### src/rtl/button_conditioner.sv
`default_nettype none
// ============================================================================
// Module      : button_conditioner
// Description : Conditions raw board pushbuttons for the game logic in the
//               clk25 domain. Each channel has a 2-flop synchroniser, a
//               counter-based debounce FSM, one-cycle press/release strobes
//               and a hold-to-repeat strobe used for paddle movement.
// Revision    : 1.0 - initial release
// ----------------------------------------------------------------------------
// Ports
//   clk            in   1        pixel-domain clock (clk25)
//   rst_n          in   1        asynchronous active-low reset
//   btn_raw_i      in   NUM_BTN  raw asynchronous pushbuttons, active high
//   btn_level_o    out  NUM_BTN  debounced button level
//   btn_press_o    out  NUM_BTN  1-cycle strobe on debounced rising edge
//   btn_release_o  out  NUM_BTN  1-cycle strobe on debounced falling edge
//   btn_repeat_o   out  NUM_BTN  strobe on press, then auto-repeat while held
// ============================================================================
module button_conditioner #(
  parameter int NUM_BTN       = 4,
  parameter int DEBOUNCE_CYC  = 250000,
  parameter int REPEAT_DELAY  = 6250000,
  parameter int REPEAT_PERIOD = 625000
) (
  input  logic               clk,
  input  logic               rst_n,
  input  logic [NUM_BTN-1:0] btn_raw_i,
  output logic [NUM_BTN-1:0] btn_level_o,
  output logic [NUM_BTN-1:0] btn_press_o,
  output logic [NUM_BTN-1:0] btn_release_o,
  output logic [NUM_BTN-1:0] btn_repeat_o
);

  localparam int CNT_W  = $clog2(DEBOUNCE_CYC + 1);
  localparam int RMAX   = (REPEAT_DELAY > REPEAT_PERIOD) ? REPEAT_DELAY : REPEAT_PERIOD;
  localparam int RCNT_W = $clog2(RMAX + 1);

  localparam logic [CNT_W-1:0]  DEB_LAST  = CNT_W'(DEBOUNCE_CYC - 1);
  localparam logic [CNT_W-1:0]  DEB_SAT   = CNT_W'(DEBOUNCE_CYC);
  localparam logic [CNT_W-1:0]  CNT_ONE   = CNT_W'(1);
  localparam logic [RCNT_W-1:0] RDLY_LAST = RCNT_W'(REPEAT_DELAY - 1);
  localparam logic [RCNT_W-1:0] RPER_LAST = RCNT_W'(REPEAT_PERIOD - 1);
  localparam logic [RCNT_W-1:0] RCNT_SAT  = RCNT_W'(RMAX);
  localparam logic [RCNT_W-1:0] RCNT_ONE  = RCNT_W'(1);

  typedef enum logic [1:0] {
    ST_IDLE   = 2'd0,
    ST_CHK_HI = 2'd1,
    ST_HELD   = 2'd2,
    ST_CHK_LO = 2'd3
  } state_e;

  // Two-flop synchroniser; only s2_q is used by the channel logic.
  logic [NUM_BTN-1:0] s1_q;
  logic [NUM_BTN-1:0] s2_q;

  always_ff @(posedge clk or negedge rst_n) begin
    if (!rst_n) begin
      s1_q <= '0;
      s2_q <= '0;
    end else begin
      s1_q <= btn_raw_i;
      s2_q <= s1_q;
    end
  end

  for (genvar i = 0; i < NUM_BTN; i++) begin : g_chan
    state_e            state_q, state_d;
    logic [CNT_W-1:0]  cnt_q, cnt_d;
    logic [RCNT_W-1:0] rcnt_q, rcnt_d;
    logic              rphase_q, rphase_d;   // 0: waiting initial delay, 1: periodic
    logic              level_q, level_d;
    logic              press_q, press_d;
    logic              release_q, release_d;
    logic              repeat_q, repeat_d;
    logic              w_s2;
    logic              w_rep_hit;

    assign w_s2 = s2_q[i];

    // Debounce FSM next-state and edge strobes.
    always_comb begin
      state_d   = state_q;
      cnt_d     = cnt_q;
      press_d   = 1'b0;
      release_d = 1'b0;
      unique case (state_q)
        ST_IDLE: begin
          if (w_s2) begin
            state_d = ST_CHK_HI;
            cnt_d   = CNT_ONE;
          end
        end
        ST_CHK_HI: begin
          if (!w_s2) begin
            state_d = ST_IDLE;
            cnt_d   = '0;
          end else if (cnt_q == DEB_LAST) begin
            state_d = ST_HELD;
            cnt_d   = '0;
            press_d = 1'b1;
          end else if (cnt_q != DEB_SAT) begin
            cnt_d = cnt_q + CNT_ONE;
          end
        end
        ST_HELD: begin
          if (!w_s2) begin
            state_d = ST_CHK_LO;
            cnt_d   = CNT_ONE;
          end
        end
        ST_CHK_LO: begin
          if (w_s2) begin
            state_d = ST_HELD;
            cnt_d   = '0;
          end else if (cnt_q == DEB_LAST) begin
            state_d   = ST_IDLE;
            cnt_d     = '0;
            release_d = 1'b1;
          end else if (cnt_q != DEB_SAT) begin
            cnt_d = cnt_q + CNT_ONE;
          end
        end
        default: begin
          state_d = ST_IDLE;
          cnt_d   = '0;
        end
      endcase
      level_d = (state_d == ST_HELD) || (state_d == ST_CHK_LO);
    end

    // The terminal count depends on whether the first repeat has fired yet.
    assign w_rep_hit = rphase_q ? (rcnt_q == RPER_LAST) : (rcnt_q == RDLY_LAST);

    // Auto-repeat: strobe on press, then after the delay, then periodically.
    // Leaving the held region (release) clears the counter without a strobe.
    always_comb begin
      rcnt_d   = rcnt_q;
      rphase_d = rphase_q;
      repeat_d = 1'b0;
      if (press_d) begin
        rcnt_d   = '0;
        rphase_d = 1'b0;
        repeat_d = 1'b1;
      end else if (level_d) begin
        if (w_rep_hit) begin
          rcnt_d   = '0;
          rphase_d = 1'b1;
          repeat_d = 1'b1;
        end else if (rcnt_q != RCNT_SAT) begin
          rcnt_d = rcnt_q + RCNT_ONE;
        end
      end else begin
        rcnt_d   = '0;
        rphase_d = 1'b0;
      end
    end

    always_ff @(posedge clk or negedge rst_n) begin
      if (!rst_n) begin
        state_q   <= ST_IDLE;
        cnt_q     <= '0;
        rcnt_q    <= '0;
        rphase_q  <= 1'b0;
        level_q   <= 1'b0;
        press_q   <= 1'b0;
        release_q <= 1'b0;
        repeat_q  <= 1'b0;
      end else begin
        state_q   <= state_d;
        cnt_q     <= cnt_d;
        rcnt_q    <= rcnt_d;
        rphase_q  <= rphase_d;
        level_q   <= level_d;
        press_q   <= press_d;
        release_q <= release_d;
        repeat_q  <= repeat_d;
      end
    end

    assign btn_level_o[i]   = level_q;
    assign btn_press_o[i]   = press_q;
    assign btn_release_o[i] = release_q;
    assign btn_repeat_o[i]  = repeat_q;
  end

endmodule
`default_nettype wire

### config.mk
export PLATFORM = asap7
export DESIGN_NAME = button_conditioner
export DESIGN_NICKNAME = d
export VERILOG_FILES = /design/src/rtl/button_conditioner.sv
export SDC_FILE = /design/constraint.sdc
export NUM_CORES = 1
export LEC_CHECK = 0
export BUFFER_PORTS_ARGS = -buffer_cell BUFx2_ASAP7_75t_R
export CORE_ASPECT_RATIO = 2
export CORE_UTILIZATION = 25
export CORNER = BC
export CTS_CLUSTER_DIAMETER = 40
export DETAILED_ROUTE_END_ITERATION = 12
export SLEW_MARGIN = 10
export SYNTH_ARGS = -nofsm -noshare
export SYNTH_HDL_FRONTEND = slang
export SYNTH_SLANG_ARGS = --single-unit
### constraint.sdc
# times in ps, capacitances in fF
create_clock -name clk -period 360 [get_ports clk]
set_input_delay 90 -clock clk [delete_from_list [all_inputs] [get_ports clk]]
set_output_delay 90 -clock clk [all_outputs]
set_load 2 [all_outputs]
### asap7_excerpts/config.mk
# Some lines of asap7/config.mk
# The design's config.mk overrides what is set with ?=.
export DONT_USE_CELLS          = *x1p*_ASAP7* *xp*_ASAP7*
export DONT_USE_CELLS          += SDF* ICG*
export IO_PLACER_H             ?= M4
export IO_PLACER_V             ?= M5
export PLACE_DENSITY ?= 0.60
export MIN_ROUTING_LAYER       ?= M2
export MIN_CLK_ROUTING_LAYER   ?= M4
export MAX_ROUTING_LAYER       ?= M7
### asap7_excerpts/tech.lef
# Some lines of asap7/lef/asap7_tech_1x_201209.lef
LAYER M2
  TYPE ROUTING ;
  DIRECTION HORIZONTAL ;
  WIDTH 0.018 ;
  PITCH 0.045 0.036 ;
END M2
LAYER M3
  TYPE ROUTING ;
  DIRECTION VERTICAL ;
  PITCH 0.036 ;
  WIDTH 0.018 ;
END M3
LAYER M4
  TYPE ROUTING ;
  DIRECTION HORIZONTAL ;
  PITCH 0.048 ;
  WIDTH 0.024 ;
END M4
LAYER M5
  TYPE ROUTING ;
  DIRECTION VERTICAL ;
  PITCH 0.048 ;
  WIDTH 0.024 ;
END M5
LAYER M6
  TYPE ROUTING ;
  DIRECTION HORIZONTAL ;
  PITCH 0.064 ;
  WIDTH 0.032 ;
END M6
LAYER M7
  TYPE ROUTING ;
  DIRECTION VERTICAL ;
  PITCH 0.064 ;
  WIDTH 0.032 ;
  TYPE ROUTING ;
  DIRECTION VERTICAL ;
END M7
# Some lines of asap7/lef/asap7sc7p5t_28_R_1x_220121a.lef
SITE asap7sc7p5t
  CLASS CORE ;
  SIZE 0.054 BY 0.270 ;
END asap7sc7p5t
### asap7_excerpts/setRC.tcl
# Some lines of asap7/setRC.tcl
# Resistance in kohm and capacitance in fF, per um of wire. Final timing uses extracted values instead.
set_layer_rc -layer M2 -resistance 4.62311E-02 -capacitance 1.84542E-01
set_layer_rc -layer M3 -resistance 3.63251E-02 -capacitance 1.53955E-01
set_layer_rc -layer M4 -resistance 2.03083E-02 -capacitance 1.89434E-01
set_layer_rc -layer M5 -resistance 1.93005E-02 -capacitance 1.71593E-01
set_layer_rc -layer M6 -resistance 1.18619E-02 -capacitance 1.76146E-01
set_layer_rc -layer M7 -resistance 1.25311E-02 -capacitance 1.47030E-01
set_wire_rc -signal -resistance 3.23151E-02 -capacitance 1.73323E-01
set_wire_rc -clock -resistance 5.13971E-02 -capacitance 1.44549E-01
### asap7_excerpts/cells.lib
/* An excerpt, not the whole library; the values are those that the flow read. Cells: for some kinds
   of gate, the type with the most total area after synthesis (run 1). Some cells of the worst setup
   path after synthesis (run 1) are included. Some of that path's arcs have their delay table, with
   only the index points near the path's slews and loads. Units and nominal conditions, the same in
   each file, are given once. Everything else is left out. */
/* asap7/lib/NLDM/asap7sc7p5t_OA_RVT_FF_nldm_211120.lib.gz */
library (asap7sc7p5t_OA_RVT_FF_nldm_211120) {
  delay_model : table_lookup;
  capacitive_load_unit (1,ff);
  leakage_power_unit : "1pW";
  time_unit : "1ps";
  voltage_unit : "1V";
  input_threshold_pct_fall : 50;
  input_threshold_pct_rise : 50;
  nom_temperature : 0;
  nom_voltage : 0.77;
  output_threshold_pct_fall : 50;
  output_threshold_pct_rise : 50;
  slew_lower_threshold_pct_fall : 10;
  slew_lower_threshold_pct_rise : 10;
  slew_upper_threshold_pct_fall : 90;
  slew_upper_threshold_pct_rise : 90;
  operating_conditions (PVT_0P77V_0C) {
    process : 1;
    temperature : 0;
    voltage : 0.77;
  }
  cell (OAI21x1_ASAP7_75t_R) {
    area : 0.11664;
    leakage_power () {
      value : 91.5746;
    }
    pin (Y) {
      direction : output;
      function : "(!A1 * !A2) + (!B)";
      max_capacitance : 46.08;
    }
    pin (A1) {
      direction : input;
      capacitance : 1.23921;
    }
    pin (A2) {
      direction : input;
      capacitance : 1.07892;
    }
    pin (B) {
      direction : input;
      capacitance : 1.37889;
    }
  }
}
/* asap7/lib/NLDM/asap7sc7p5t_SIMPLE_RVT_FF_nldm_211120.lib.gz */
library (asap7sc7p5t_SIMPLE_RVT_FF_nldm_250407) {
  lu_table_template (delay_template_7x7) {
    variable_1 : input_net_transition;
    variable_2 : total_output_net_capacitance;
  }
  cell (AND2x2_ASAP7_75t_R) {
    area : 0.08748;
    pin (Y) {
      direction : output;
      function : "(A * B)";
      max_capacitance : 92.16;
      timing () {
        related_pin : "B";
        timing_sense : positive_unate;
        timing_type : combinational;
        cell_rise (delay_template_7x7) {
          index_1 ("5, 10");
          index_2 ("1.44, 2.88");
          values ( \
            "14.5526, 17.064", \
            "16.0074, 18.5079" \
          );
        }
      }
    }
    pin (A) {
      direction : input;
      capacitance : 0.565527;
    }
    pin (B) {
      direction : input;
      capacitance : 0.577011;
    }
  }
  cell (AND3x1_ASAP7_75t_R) {
    area : 0.08748;
    cell_leakage_power : 64.4823;
    leakage_power () {
      value : 64.4823;
    }
    pin (Y) {
      direction : output;
      function : "(A * B * C)";
      max_capacitance : 46.08;
    }
    pin (A) {
      direction : input;
      capacitance : 0.653322;
    }
    pin (B) {
      direction : input;
      capacitance : 0.612447;
    }
    pin (C) {
      direction : input;
      capacitance : 0.645417;
    }
  }
  cell (OR5x1_ASAP7_75t_R) {
    area : 0.11664;
    pin (Y) {
      direction : output;
      function : "(A) + (B) + (C) + (D) + (E)";
      max_capacitance : 46.08;
      timing () {
        related_pin : "D";
        timing_sense : positive_unate;
        timing_type : combinational;
        cell_fall (delay_template_7x7) {
          index_1 ("10, 20, 40");
          index_2 ("2.88, 5.76");
          values ( \
            "40.2692, 48.7728", \
            "41.9195, 50.4247", \
            "44.7668, 53.2798" \
          );
        }
      }
    }
    pin (A) {
      direction : input;
      capacitance : 0.56734;
    }
    pin (B) {
      direction : input;
      capacitance : 0.522478;
    }
    pin (C) {
      direction : input;
      capacitance : 0.520474;
    }
    pin (D) {
      direction : input;
      capacitance : 0.52088;
    }
    pin (E) {
      direction : input;
      capacitance : 0.561649;
    }
  }
  cell (XOR2x2_ASAP7_75t_R) {
    area : 0.16038;
    pin (Y) {
      direction : output;
      function : "(A * !B) + (!A * B)";
      max_capacitance : 92.16;
      timing () {
        related_pin : "B";
        timing_sense : non_unate;
        timing_type : combinational;
        cell_rise (delay_template_7x7) {
          index_1 ("5, 10, 20, 40");
          index_2 ("1.44, 2.88");
          values ( \
            "23.7563, 26.3745", \
            "25.3921, 28.0178", \
            "28.3523, 30.9757", \
            "32.7811, 35.3928" \
          );
        }
      }
    }
    pin (A) {
      direction : input;
      capacitance : 0.995826;
    }
    pin (B) {
      direction : input;
      capacitance : 1.08174;
    }
  }
}
/* asap7/lib/NLDM/asap7sc7p5t_SEQ_RVT_FF_nldm_220123.lib */
library (asap7sc7p5t_SEQ_RVT_FF_nldm_220123) {
  lu_table_template (delay_template_7x7) {
    variable_1 : input_net_transition;
    variable_2 : total_output_net_capacitance;
  }
  cell (DFFASRHQNx1_ASAP7_75t_R) {
    area : 0.37908;
    leakage_power () {
      value : 190.671;
    }
    pin (QN) {
      direction : output;
      function : "IQN";
      max_capacitance : 46.08;
      timing () {
        related_pin : "CLK";
        timing_sense : non_unate;
        timing_type : rising_edge;
        cell_fall (delay_template_7x7) {
          index_1 ("5, 10");
          index_2 ("1.44, 2.88, 5.76");
          values ( \
            "40.4407, 46.7566, 56.3899", \
            "41.9779, 48.2945, 57.9249" \
          );
        }
      }
    }
    pin (CLK) {
      direction : input;
      capacitance : 0.503152;
    }
    pin (D) {
      direction : input;
      capacitance : 0.623429;
    }
    pin (RESETN) {
      direction : input;
      capacitance : 0.802909;
    }
    pin (SETN) {
      direction : input;
      capacitance : 1.16446;
    }
    ff (IQN,IQNN) {
      clear : "!SETN";
      clocked_on : "CLK";
      next_state : "!D";
      preset : "!RESETN";
    }
  }
}
# ---- The excerpt's cells in the synthesized netlist (run 1)
# cell_type n area_um2
set synth_cells_by_type {}
lappend synth_cells_by_type {DFFASRHQNx1 196 74.300}
lappend synth_cells_by_type {AND3x1 91 7.961}
lappend synth_cells_by_type {OAI21x1 61 7.115}
lappend synth_cells_by_type {AND2x2 39 3.412}
lappend synth_cells_by_type {OR5x1 21 2.449}
lappend synth_cells_by_type {XOR2x2 15 2.406}
lappend synth_cells_by_type {{other types (31)} 667 59.020}
lappend synth_cells_by_type {total 1090 156.662}

# ---- Worst setup path after synthesis (run 1), arc by arc
# No wires, ideal clock.
dict set report synth_launch {
  kind {register to register}
  launch_clk_at_ps 0.0
}
# cell_type arc edges in_slew_ps fanout load_fF cell_delay_ps
set synth_arcs {}
lappend synth_arcs {DFFASRHQNx1 {CLK to QN} {rise to fall} 0.0 6 4.44 50.4}
lappend synth_arcs {OR5x1 {D to Y} {fall to fall} 34.2 5 3.46 45.7}
lappend synth_arcs {OR5x1 {E to Y} {fall to fall} 25.6 1 0.69 34.3}
lappend synth_arcs {BUFx3 {A to Y} {fall to fall} 11.4 8 5.72 18.5}
lappend synth_arcs {OR3x2 {A to Y} {fall to fall} 12.7 6 4.59 30.5}
lappend synth_arcs {OR5x1 {E to Y} {fall to fall} 18.2 2 1.68 37.5}
lappend synth_arcs {XOR2x2 {B to Y} {fall to rise} 16.8 1 0.58 25.8}
lappend synth_arcs {AND2x2 {B to Y} {rise to rise} 6.6 1 0.62 13.6}
dict set report synth_capture {
  t_arrival_ps 256.4
  required_ps 345.4
  path_slack_ps 89.0
}

==> results of run 1 <==
-- state kept, by name (all words and copies together), names as in the netlist --
name,cells
s1_q,4
g_chan.release_q,4
g_chan.repeat_q,4
g_chan.state_q,4
g_chan.rcnt_q,92
s2_q,4
g_chan.level_q,4
g_chan.rphase_q,4
g_chan.cnt_q,72
g_chan.press_q,4
-- per-stage QoR --
stage	instances	hold WS [ps]	power, mW	setup slack, ps	area, sq um
after floorplan	1285	30.83	0.6164	89.00	165.2
after global placement	1513	31.29	0.6407	70.90	170.6
after detailed placement	1513	31.96	0.6425	71.28	170.6
after CTS	1545	21.25	1.510	65.07	178.5
after global routing	1545	21.77	1.543	60.36	178.5
final	1545	26.24	1.494	63.65	178.5
-- synth_stat cells (3+ instances only) --
master / n / share of area
OR3x1_ASAP7_75t_R: 56 / 0.031
NAND2x1_ASAP7_75t_R: 73 / 0.041
AOI21x1_ASAP7_75t_R: 11 / 0.0082
AOI22x1_ASAP7_75t_R: 4 / 0.0037
OR5x1_ASAP7_75t_R: 21 / 0.016
XOR2x2_ASAP7_75t_R: 15 / 0.015
NOR2x1_ASAP7_75t_R: 33 / 0.018
AND4x1_ASAP7_75t_R: 19 / 0.012
AOI211x1_ASAP7_75t_R: 9 / 0.010
DFFASRHQNx1_ASAP7_75t_R: 196 / 0.47
NOR3x1_ASAP7_75t_R: 7 / 0.0072
XNOR2x2_ASAP7_75t_R: 9 / 0.0092
OR2x2_ASAP7_75t_R: 60 / 0.034
OR3x2_ASAP7_75t_R: 5 / 0.0033
OAI21x1_ASAP7_75t_R: 61 / 0.045
AND2x2_ASAP7_75t_R: 39 / 0.022
AO32x1_ASAP7_75t_R: 7 / 0.0052
BUFx3_ASAP7_75t_R: 3 / 0.0017
OR4x1_ASAP7_75t_R: 44 / 0.029
OA21x2_ASAP7_75t_R: 53 / 0.035
AO22x1_ASAP7_75t_R: 3 / 0.0025
AO21x1_ASAP7_75t_R: 52 / 0.029
AND3x1_ASAP7_75t_R: 91 / 0.051
OA211x2_ASAP7_75t_R: 16 / 0.012
INVx1_ASAP7_75t_R: 113 / 0.032
BUFx2_ASAP7_75t_R: 56 / 0.026
AND5x1_ASAP7_75t_R: 22 / 0.016
-- worst max-delay path, stage by stage (launching register included) --
cell and delay [ps]:
DFFASRHQNx1_ASAP7_75t_R 56, OR5x1_ASAP7_75t_R 49, OR5x1_ASAP7_75t_R 55, OR3x2_ASAP7_75t_R 39, OR5x1_ASAP7_75t_R 38, XOR2x2_ASAP7_75t_R 26
AND2x2_ASAP7_75t_R 14
-- path summary, 6_finish.rpt --
check,startpoint,endpoint,slack (ps)
min,btn_raw_i[0],s1_q[0],26
max reg2reg,g_chan[3].rcnt_q[3],g_chan[3].rcnt_q[22],64
max in group asynchronous,rst_n,g_chan[0].rcnt_q[3],232
max,g_chan[3].rcnt_q[3],g_chan[3].rcnt_q[22],64
min in group asynchronous,rst_n,g_chan[1].cnt_q[1],35
min reg2reg,s1_q[0],s2_q[0],30
-- per-layer routing --
layer  wire [um]  share of wire  GRT usage
M2           985           0.34    0.09292
M3          1736           0.60     0.1180
M4           121          0.042   0.007929
M5            62          0.021    0.01581
M6             0              0          0
M7             5         0.0017  0.0007512
-- cells by family after synthesis --
family                 count (synthesis)
AND/OR/NAND/NOR                      473
buffers and inverters                173
AO/OA/AOI/OAI                        223
XOR/XNOR                              24
other                                  1
flip-flops                           196
-- power by group --
group          switching (mW)  internal, mW  leakage, nW
sequential             0.0279         0.490         19.8
combinational          0.0731        0.0408         53.0
clock                   0.372         0.490         6.88
total                   0.473          1.02         79.7
-- cell type report --
type                            count  area [sq um]
Fill cell                        2728         441.3
Sequential cell                   196         74.30
Multi-Input combinational cell    720         72.89
Tie cell                          196         8.573
Tap cell                          260         7.582
Clock buffer                       19         5.774
Inverter                          113         4.943
Timing Repair Buffer               28         2.289
Clock inverter                     13         2.172
==> qor.csv, run 1 <==
stage,metric,value,unit
timing,final slew viol count,0,
timing,Fmax achieved,3374,MHz
synth,"Seq/Total Area, Yosys",0.4743,
synth,number of different library cells in the post-synthesis netlist,37,
cts,TritonCTS sink count,196,
synth,post-synthesis instance area,156.7,sq um
grt,pin count of the biggest net entering global routing,60,
grt,total congestion overflow after global routing,0,
layout,"Net count, final",1278,
route,number of design-rule violations left by the first detailed-router iteration,219,
synth,dominant synthesized flop cell,DFFASRHQNx1_ASAP7_75t_R,
synth,Synth Instances,1090,
die,area of the placeable core,619.8,sq um
timing,setup clock skew after layout,5.831,ps
place,IO buf count,21,
power,areal power density over the cells,8367,mW/mm^2
synth,fraction of registers with async set/reset,1.000,
timing,number of hold violations in the final report,0,
cts,number of hold buffers added after cts,0,
cts,number of gates resized after cts,0,
timing,measured slew at the worst slew-check pin,112.7,ps
critical_path,path type of the worst setup path,reg2reg,
route,DRC violations left,0,
cts,clock latency of the later-clocked register in the worst-skew pair,62,ps
power,total leakage power,79.70,nW
hold_path,number of stages on the worst hold path,1,
critical_path,worst-path maximum fanout,8,
synth,xor/xnor share of the synthesized area,0.02457,
layout,Ant. Diodes,0,
timing,final clock period utilization by the worst path,0.8232,
cts,number of buffers created by CTS,17,
die,starting density of the core,0.2528,
place,half-perimeter wire length after detailed placement,2116,um
cts,clock tree root driver cell,BUFx8_ASAP7_75t_R,
synth,main combinational cell family by area after synthesis,simple AND/OR/NAND/NOR gates,
synth,Compound-Gate Fraction of Synth Area,0.1578,
critical_path,Register-to-Register Path Depth,6,
cts,TritonCTS clock tree,built,
die,die width,19.70,um
synth,Ys Warns,1,
flow_run,number of violations of the max-capacitance limit,0,
route,Avg WL per Cell,1.883,um
cts,"Reg clk slew, reported paths",12,ps
run_status,status,"finished, final reports clean",
route,average vias per placed instance,6.726,
die,number of rows in the core area,130,
layout,area added between synthesis and finish,13.95,%
die,area enclosed by the die boundary,736.8,sq um
critical_path,WP data arrival,341,ps
timing,worst-case headroom to the max-slew limit,0.6479,
cts,post-CTS setup buffers,0,
power,largest voltage drop on the vdd net,4.268,mV
layout,"commonest non-fill, non-tap cells in the layout","DFFASRHQNx1_ASAP7_75t_R (196), TIEHIx1_ASAP7_75t_R (196), INVx1_ASAP7_75t_R (113)",
route,Via Count,10391,
synth,adder-cell share of the synthesized area,0,
synth,flip-flop and latch count after synthesis,196,
route,Antenna Nets Post-Route,0,
die,DIE HEIGHT,37.40,um
critical_path,endpoint kind of the worst setup timing path,register,
timing,TNS Setup,0,ps
timing,setup repair after global routing missed its margin,false,
route,wire length reported by the detailed router,2910,um
timing,Setup Viol. Count Final,0,
timing,final critical delay including setup and external delays,296.3,ps
cts,deepest level of the CTS H-tree,4,
hold_path,worst hold path type,in2reg,
cts,Max Root-Sink Buffers,2,
route,length of the first detailed-routing pass in iterations,3,
grt,aggregate global-route resource usage,0.04911,
grt,via count of the first global-routing pass,9987,
layout,utilization of the core after routing,0.2880,
critical_path,required time of the critical path,405,ps
synth,area share of and/or/nand/nor cells after synthesis,0.2828,
grt,global-route wire length before repair,4812,um
critical_path,critical path launch point type,register,
layout,share of layout cells above drive strength 1,0.2039,
place,gpl congestion,0.5467,
synth,mean post-synth cell area,0.1437,sq um
die,total I/O pin count,22,
Power figures use the tool's default switching activity.
==> run 2: changes to the inputs <==
ABC_AREA = 1   (was default)
clock period = 270 ps   (was 360 ps; I/O delays follow)
==> run 2 against run 1 <==
Net effect: global-route usage fell by 0.59 points; first-iteration DRC count rose by 11%; combinational power rose by 6%; non-clock buffer count rose by 18; synthesized cell count rose by 21%; via count rose by 7.7%; critical endpoint is now g_chan[0].rcnt_q[0].
==> qor.csv, run 2 <==
stage,metric,value,unit,change
layout,filler cell count,3258,,+19%
synth,leading area contributor after synthesis,DFFASRHQNx1_ASAP7_75t_R,,
cts,number of hold buffers added after cts,3,,+3
timing,number of hold violations in the final report,0,,unchanged
layout,share of layout cells above drive strength 1,0.2203,,+0.01646
route,number of design-rule violations left by the first detailed-router iteration,244,,+11%
synth,most common cell in the netlist,DFFASRHQNx1_ASAP7_75t_R,,
cts,Max Root-Sink Buffers,2,,unchanged
layout,number of flip-flops in the largest register,92,,unchanged
cts,TritonCTS clock tree,built,,
route,DRC violations left,0,,unchanged
synth,number of different library cells in the post-synthesis netlist,39,,+5.4%
power,areal power density over the cells,9009,mW/mm^2,+7.7%
cts,number of buffers created by CTS,17,,unchanged
timing,setup repair after global routing missed its margin,false,,
synth,Synth Instances,1316,,+21%
timing,measured slew at the worst slew-check pin,130.8,ps,+18.10 ps
die,starting density of the core,0.2519,,-0.0008543
synth,commonest cells in the netlist,"DFFASRHQNx1_ASAP7_75t_R (196), INVx1_ASAP7_75t_R (169), NOR2x1_ASAP7_75t_R (164)",,
layout,area added between synthesis and finish,12.50,%,
grt,pin count of the biggest net entering global routing,40,,-33%
timing,slack of the critical path,26.01,ps,-37.64 ps
synth,flip-flop and latch count after synthesis,196,,unchanged
place,gpl congestion,0.5307,,-2.9%
layout,Ant. Diodes,0,,unchanged
power,total leakage power,97.74,nW,+23%
critical_path,start point of the critical path,g_chan[0].cnt_q[0],,
die,die width,21.51,um,+9.2%
synth,mean post-synth cell area,0.1447,sq um,+0.66%
die,DIE HEIGHT,41.03,um,+9.7%
critical_path,reg2reg start,g_chan[0].cnt_q[0],,
hold_path,worst hold path startpoint,btn_raw_i[1],,
cts,number of gates resized after cts,0,,unchanged
critical_path,required time of the critical path,317,ps,-88 ps
route,Avg WL per Cell,1.622,um,-14%
timing,worst-case headroom to the max-slew limit,0.5914,,-0.05656
layout,"Net count, final",1536,,+20%
timing,final slew viol count,0,,unchanged
timing,Setup Viol. Count Final,0,,unchanged
cts,clock tree root driver cell,BUFx8_ASAP7_75t_R,,
cts,clock latency of the later-clocked register in the worst-skew pair,65,ps,+3 ps
route,Routed M2 length,1330,um,+35%
synth,"Seq/Total Area, Yosys",0.3902,,-0.08404
layout,registers with the most flip-flops,"g_chan.rcnt_q (92), g_chan.cnt_q (72)",,
route,wire length reported by the detailed router,2969,um,+2.0%
grt,aggregate global-route resource usage,0.04324,,-0.005872
die,number of rows in the core area,144,,+11%
route,Antenna Nets Post-Route,0,,unchanged
synth,Ys Warns,1,,unchanged
run_status,status,"finished, final reports clean",,
route,length of the first detailed-routing pass in iterations,4,,+1
critical_path,endpoint kind of the worst setup timing path,register,,
power,total design power,1.930,mW,+29%
grt,via count of the first global-routing pass,10594,,+6.1%
cts,"Reg clk slew, reported paths",11,ps,about the same
grt,total congestion overflow after global routing,0,,unchanged
die,total I/O pin count,22,,unchanged
critical_path,critical path launch point type,register,,
place,IO buf count,21,,unchanged
flow_run,number of violations of the max-capacitance limit,0,,unchanged
timing,setup clock skew after layout,10.19,ps,+4.356 ps
route,Via Count,11188,,+7.7%
critical_path,path type of the worst setup path,reg2reg,,
place,half-perimeter wire length after detailed placement,2226,um,+5.2%
synth,Yosys top cell area share,0.3902,,-0.08404
grt,global-route wire length before repair,5102,um,+6.0%
timing,TNS Setup,0,ps,unchanged
layout,"commonest non-fill, non-tap cells in the layout","DFFASRHQNx1_ASAP7_75t_R (196), TIEHIx1_ASAP7_75t_R (196), INVx1_ASAP7_75t_R (169)",,
synth,dominant synthesized flop cell,DFFASRHQNx1_ASAP7_75t_R,,
hold_path,worst hold path type,in2reg,,
layout,Reg with most FFs,g_chan.rcnt_q,,
critical_path,WP data arrival,291,ps,-50 ps
place,pre-CTS worst setup slack,30.60,ps,-40.69 ps
synth,"top cells by area, synth","DFFASRHQNx1_ASAP7_75t_R (39%), NOR2x1_ASAP7_75t_R (7.5%), NAND2x1_ASAP7_75t_R (6.2%)",,
cts,deepest level of the CTS H-tree,4,,unchanged
synth,fraction of registers with async set/reset,1.000,,unchanged
route,average vias per placed instance,6.110,,-9.1%
route,M4 WL,131,um,+8.3%
timing,Fmax achieved,4099,MHz,+21%
synth,post-synthesis instance area,190.4,sq um,+22%
timing,final critical delay including setup and external delays,244.0,ps,-52.36 ps
critical_path,worst-path maximum fanout,13,,+5
die,area enclosed by the die boundary,882.7,sq um,+20%
timing,final clock period utilization by the worst path,0.9037,,+0.08047
cts,post-CTS setup buffers,0,,unchanged
die,area of the placeable core,755.8,sq um,+22%
power,largest voltage drop on the vdd net,7.427,mV,+74%
cts,TritonCTS sink count,196,,unchanged
route,M3 routed WL,1467,um,-15%
-- run 2: cell types whose count changed after synthesis, moves of 31 or more --
cell	delta
NOR2x1_ASAP7_75t_R	+131
NAND2x1_ASAP7_75t_R	+63
INVx1_ASAP7_75t_R	+56
NOR2x2_ASAP7_75t_R	+54
OR3x1_ASAP7_75t_R	-52
XOR2x2_ASAP7_75t_R	+51
OR2x2_ASAP7_75t_R	-47
AOI21x1_ASAP7_75t_R	+39
OA21x2_ASAP7_75t_R	-34
AO21x1_ASAP7_75t_R	-31
-- run 2: cell families (layout without fill, tap and decap cells) --
logic type             count (synthesis)  after routing  share of synthesized area
AO/OA/AOI/OAI                        180            180                     0.1093
buffers and inverters                224            256                    0.06708
AND/OR/NAND/NOR                      629            629                     0.3607
other                                  1            196                  0.0002297
flip-flops                           196            196                     0.3902
XOR/XNOR                              86             86                    0.07244
-- run 2: through the flow --
| step | cell area, sq um | cells | hold slack, ps | util |
|---|---|---|---|---|
| 2_1_floorplan | 198.9 | 1511 | 30.83 | - |
| 3_3_place_gp | 206.5 | 1796 | 31.17 | 0.2732 |
| 3_5_place_dp | 206.5 | 1796 | 31.26 | 0.2732 |
| 4_1_cts | 214.2 | 1831 | 5.792 | 0.2834 |
| 5_1_grt | 214.2 | 1831 | 4.170 | 0.2834 |
| 6_report | 214.2 | 1831 | 8.509 | 0.2834 |
-- run 2: area by class of cell --
cell class              count  area, sq um  area share
well taps                 288        8.398     0.03921
repair buffers             46        4.228     0.01974
multi-input cells         895        103.3      0.4822
inverters                 178        7.932     0.03703
clock inverters             8       0.9477    0.004424
tie cells                 196        8.573     0.04002
flip-flops and latches    196        74.30      0.3469
clock buffers              24        6.546     0.03056
-- run 2: critical path, stage by stage, from the launching register on --
cell,delay (ps)
DFFASRHQNx1_ASAP7_75t_R,59
NOR2x2_ASAP7_75t_R,17
NAND2x2_ASAP7_75t_R,19
NOR2x2_ASAP7_75t_R,15
NAND2x2_ASAP7_75t_R,15
NOR3x2_ASAP7_75t_R,21
AOI21x1_ASAP7_75t_R,19
NAND2x2_ASAP7_75t_R,9
BUFx3_ASAP7_75t_R,31
NOR2x1_ASAP7_75t_R,13
-- run 2: power breakdown --
group	switching, mW	total, mW	internal [mW]
clock network	0.460	1.17	0.707
registers	0.0142	0.642	0.627
logic	0.0910	0.121	0.0303
-- run 2: final timing paths --
check                      slack, ps                   to  cells past startpoint
hold reg to reg                   30              s2_q[2]                      1
min in group asynchronous         14              s2_q[1]                      1
setup / recovery                  26  g_chan[0].rcnt_q[0]                      9
setup reg to reg                  26  g_chan[0].rcnt_q[0]                      9
max in group asynchronous        161   g_chan[0].cnt_q[1]                      2
hold / removal                     9              s1_q[1]                      1
-- run 2: layer usage --
layer | GRT usage | part of all wire
M4 | 0.009048 | 0.044
M3 | 0.08386 | 0.49
M6 | 0 | 0
M5 | 0.01005 | 0.013
M7 | 0 | 0
M2 | 0.1082 | 0.45
==> run 3: changes to the inputs <==
--- a/config.mk
+++ b/config.mk
@@ -7,3 +7,2 @@
 export LEC_CHECK = 0
-export ABC_AREA = 1
 export BUFFER_PORTS_ARGS = -buffer_cell BUFx2_ASAP7_75t_R
==> constraint.sdc (replaced) <==
# times in ps, capacitances in fF
create_clock -name clk -period 270 [get_ports clk]
set_input_delay 13.5 -clock clk [delete_from_list [all_inputs] [get_ports clk]]
set_output_delay 13.5 -clock clk [all_outputs]
set_load 2 [all_outputs]
==> run 3 against run 2 <==
Net effect: clock power down 3%; non-clock buffer count increased by 52; combinational power rose by 54%; critical path depth decreased by 3; cell count fell by 12%; maximum frequency down 5.3%; worst hold slack got worse by 0.42 ps; sequential share of layout area grew 5.8 points; die area fell by 17%; sequential power rose by 5.5%; critical path type unchanged; critical endpoint is now g_chan[0].rcnt_q[22]; largest cell class is now flip-flops and latches.
==> qor.csv, run 3 (synthesis results as in run 1) <==
stage,metric,value,unit,change
run_status,status,"finished, final reports clean",,
route,length of the first detailed-routing pass in iterations,4,,unchanged
die,die width,19.70,um,-8.4%
route,number of design-rule violations left by the first detailed-router iteration,314,,+29%
critical_path,path type of the worst setup path,reg2reg,,
critical_path,reg2reg start,g_chan[0].rcnt_q[0],,
critical_path,Crit path depth,6,,-3
timing,final clock period utilization by the worst path,0.9539,,+0.05019
route,DRC violations left,0,,unchanged
critical_path,start point of the critical path,g_chan[0].rcnt_q[0],,
cts,post-CTS setup buffers,0,,unchanged
route,average vias per placed instance,6.576,,+7.6%
route,wire length reported by the detailed router,3024,um,+1.9%
timing,measured slew at the worst slew-check pin,205.7,ps,+74.94 ps
layout,area added between synthesis and finish,17.28,%,
critical_path,WP data arrival,308,ps,+17 ps
timing,number of hold violations in the final report,0,,unchanged
critical_path,critical path launch point type,register,,
critical_path,WP buf/inv,0,,-1
timing,final critical delay including setup and external delays,257.5,ps,+13.55 ps
grt,global-route wire length before repair,4993,um,-2.1%
place,cell count after placement,1559,,-13%
critical_path,cell seen most often among critical-path stages,OR5x1_ASAP7_75t_R,,
route,Avg WL per Cell,1.872,um,+15%
route,Via Count,10621,,-5.1%
power,areal power density over the cells,10870,mW/mm^2,+21%
power,total design power,1.997,mW,+3.5%
critical_path,Reg2Reg Capture Point,g_chan[0].rcnt_q[22],,
critical_path,Register-to-Register Path Depth,6,,-3
place,IO buf count,21,,unchanged
flow_run,number of violations of the max-capacitance limit,0,,unchanged
critical_path,ordered cell list for the critical path,OR5x1 -> OR5x1 -> OR2x2 -> OR5x1 -> XOR2x2 -> AND2x2,,
cts,deepest level of the CTS H-tree,4,,unchanged
die,total I/O pin count,22,,unchanged
critical_path,endpoint kind of the worst setup timing path,register,,
power,largest voltage drop on the vdd net,6.405,mV,-14%
timing,slack of the critical path,12.46,ps,-13.55 ps
layout,Register Area,74.30,sq um,unchanged
timing,worst-case headroom to the max-slew limit,0.3572,,-0.2342
timing,TNS Setup,0,ps,unchanged
place,gpl congestion,0.5605,,+5.6%
timing,final hold slack,8.085,ps,-0.4233 ps
cts,clock tree root driver cell,BUFx8_ASAP7_75t_R,,
critical_path,master of the slowest instance on the critical path,DFFASRHQNx1_ASAP7_75t_R,,
die,number of rows in the core area,130,,-9.7%
place,pre-CTS worst setup slack,12.13,ps,-18.47 ps
layout,Reg with most FFs,g_chan.rcnt_q,,
cts,clock latency of the later-clocked register in the worst-skew pair,63,ps,-2 ps
cts,"Reg clk slew, reported paths",13,ps,+2 ps
critical_path,Top Family by Delay on Critical Path,simple AND/OR/NAND/NOR gates,,
die,DIE HEIGHT,37.40,um,-8.8%
route,Antenna Nets Post-Route,0,,unchanged
cts,Max Root-Sink Buffers,2,,unchanged
critical_path,endpoint of the most critical setup path,g_chan[0].rcnt_q[22],,
layout,"commonest non-fill, non-tap cells in the layout","DFFASRHQNx1_ASAP7_75t_R (196), TIEHIx1_ASAP7_75t_R (196), INVx1_ASAP7_75t_R (113)",,
power,total leakage power,87.18,nW,-11%
die,area of the placeable core,619.8,sq um,-18%
critical_path,Register-to-Register Setup Slack,12,ps,-14 ps
grt,pin count of the biggest net entering global routing,55,,+38%
critical_path,required time of the critical path,320,ps,+3 ps
hold_path,worst hold path type,in2reg,,
timing,Fmax achieved,3883,MHz,-5.3%
hold_path,number of stages on the worst hold path,6,,+5
layout,number of flip-flops in the largest register,92,,unchanged
layout,registers with the most flip-flops,"g_chan.rcnt_q (92), g_chan.cnt_q (72)",,
layout,filler cell count,2811,,-14%
layout,Ant. Diodes,0,,unchanged
cts,TritonCTS clock tree,built,,
die,starting density of the core,0.2528,,+0.0008543
timing,Setup Viol. Count Final,0,,unchanged
layout,"Net count, final",1348,,-12%
timing,setup clock skew after layout,6.315,ps,-3.872 ps
grt,aggregate global-route resource usage,0.05118,,+0.007939
cts,TritonCTS sink count,196,,unchanged
grt,via count of the first global-routing pass,10604,,+0.094%
timing,setup repair after global routing missed its margin,false,,
grt,total congestion overflow after global routing,0,,unchanged
place,half-perimeter wire length after detailed placement,2185,um,-1.8%
die,area enclosed by the die boundary,736.8,sq um,-17%
layout,share of layout cells above drive strength 1,0.2450,,+0.02467
critical_path,"Largest stage delay, worst path",53,ps,-6 ps
layout,number of standard cells in the final layout excluding fillers,1615,,-12%
layout,area of the multi-input gates,72.89,sq um,-29%
timing,final slew viol count,0,,unchanged
critical_path,worst-path maximum fanout,6,,-7
cts,number of buffers created by CTS,17,,unchanged
## run 3: cell types whose count changed in the layout (fill, tap and decap cells not counted), moves of 31 or more
cell                 change
XOR2x2_ASAP7_75t_R      -51
OR2x2_ASAP7_75t_R       +47
NAND2x1_ASAP7_75t_R     -63
OA21x2_ASAP7_75t_R      +34
NOR2x2_ASAP7_75t_R      -54
NOR2x1_ASAP7_75t_R     -131
OR3x1_ASAP7_75t_R       +52
INVx1_ASAP7_75t_R       -56
BUFx3_ASAP7_75t_R       +38
AOI21x1_ASAP7_75t_R     -39
AO21x1_ASAP7_75t_R      +31
## run 3: final cells by class
| class | count | share of cell area |
|---|---|---|
| clock buffer | 18 | 0.03015 |
| multi-input combinational | 720 | 0.3967 |
| inverter | 113 | 0.02690 |
| sequential | 196 | 0.4044 |
| clock inverter | 14 | 0.01008 |
| tie | 196 | 0.04666 |
| timing repair buffer | 98 | 0.04388 |
| tap | 260 | 0.04126 |
## run 3: worst min path at each step
stage | from | to
3_5_place_dp | btn_raw_i[2] | s1_q[2]
6_report | btn_raw_i[2] | s1_q[2]
2_1_floorplan | rst_n | g_chan[0].cnt_q[0]
3_3_place_gp | btn_raw_i[2] | s1_q[2]
4_1_cts | btn_raw_i[3] | s1_q[3]
5_1_grt | btn_raw_i[3] | s1_q[3]
## run 3: where the power goes
group	switching, mW	internal [mW]
clock	0.503	0.631
combinational	0.116	0.0706
sequential	0.0242	0.653
total	0.643	1.35
## run 3: worst reg2reg max path: stages, from the launching register on
cell and delay (ps):
DFFASRHQNx1_ASAP7_75t_R 53, OR5x1_ASAP7_75t_R 40, OR5x1_ASAP7_75t_R 49, OR2x2_ASAP7_75t_R 28, OR5x1_ASAP7_75t_R 38, XOR2x2_ASAP7_75t_R 27, AND2x2_ASAP7_75t_R 14
## run 3: metrics by stage
stage | area, sq um | utilization
floorplan | 165.2 | -
detailed placement | 174.6 | 0.2817
global placement | 174.6 | 0.2817
global route | 183.7 | 0.2964
CTS | 183.7 | 0.2964
finish | 183.7 | 0.2964
## run 3: what timing repair did
action                                 CTS  global route
hold buffers                            24             0
endpoints found under the hold margin   58             0
gates resized for setup                  0             0
## run 3: layer usage
layer  global-route usage  part of all wire  wire (um)  vias to the layer above
M1                      -                 -          -                     4109
M2                0.09581              0.34       1023                     6181
M3                 0.1247              0.61       1833                      292
M4               0.009313             0.035        106                       37
M5                0.01472             0.020         61                        2
M6                      0                 0          0                        0
M7                      0                 0          0                        -
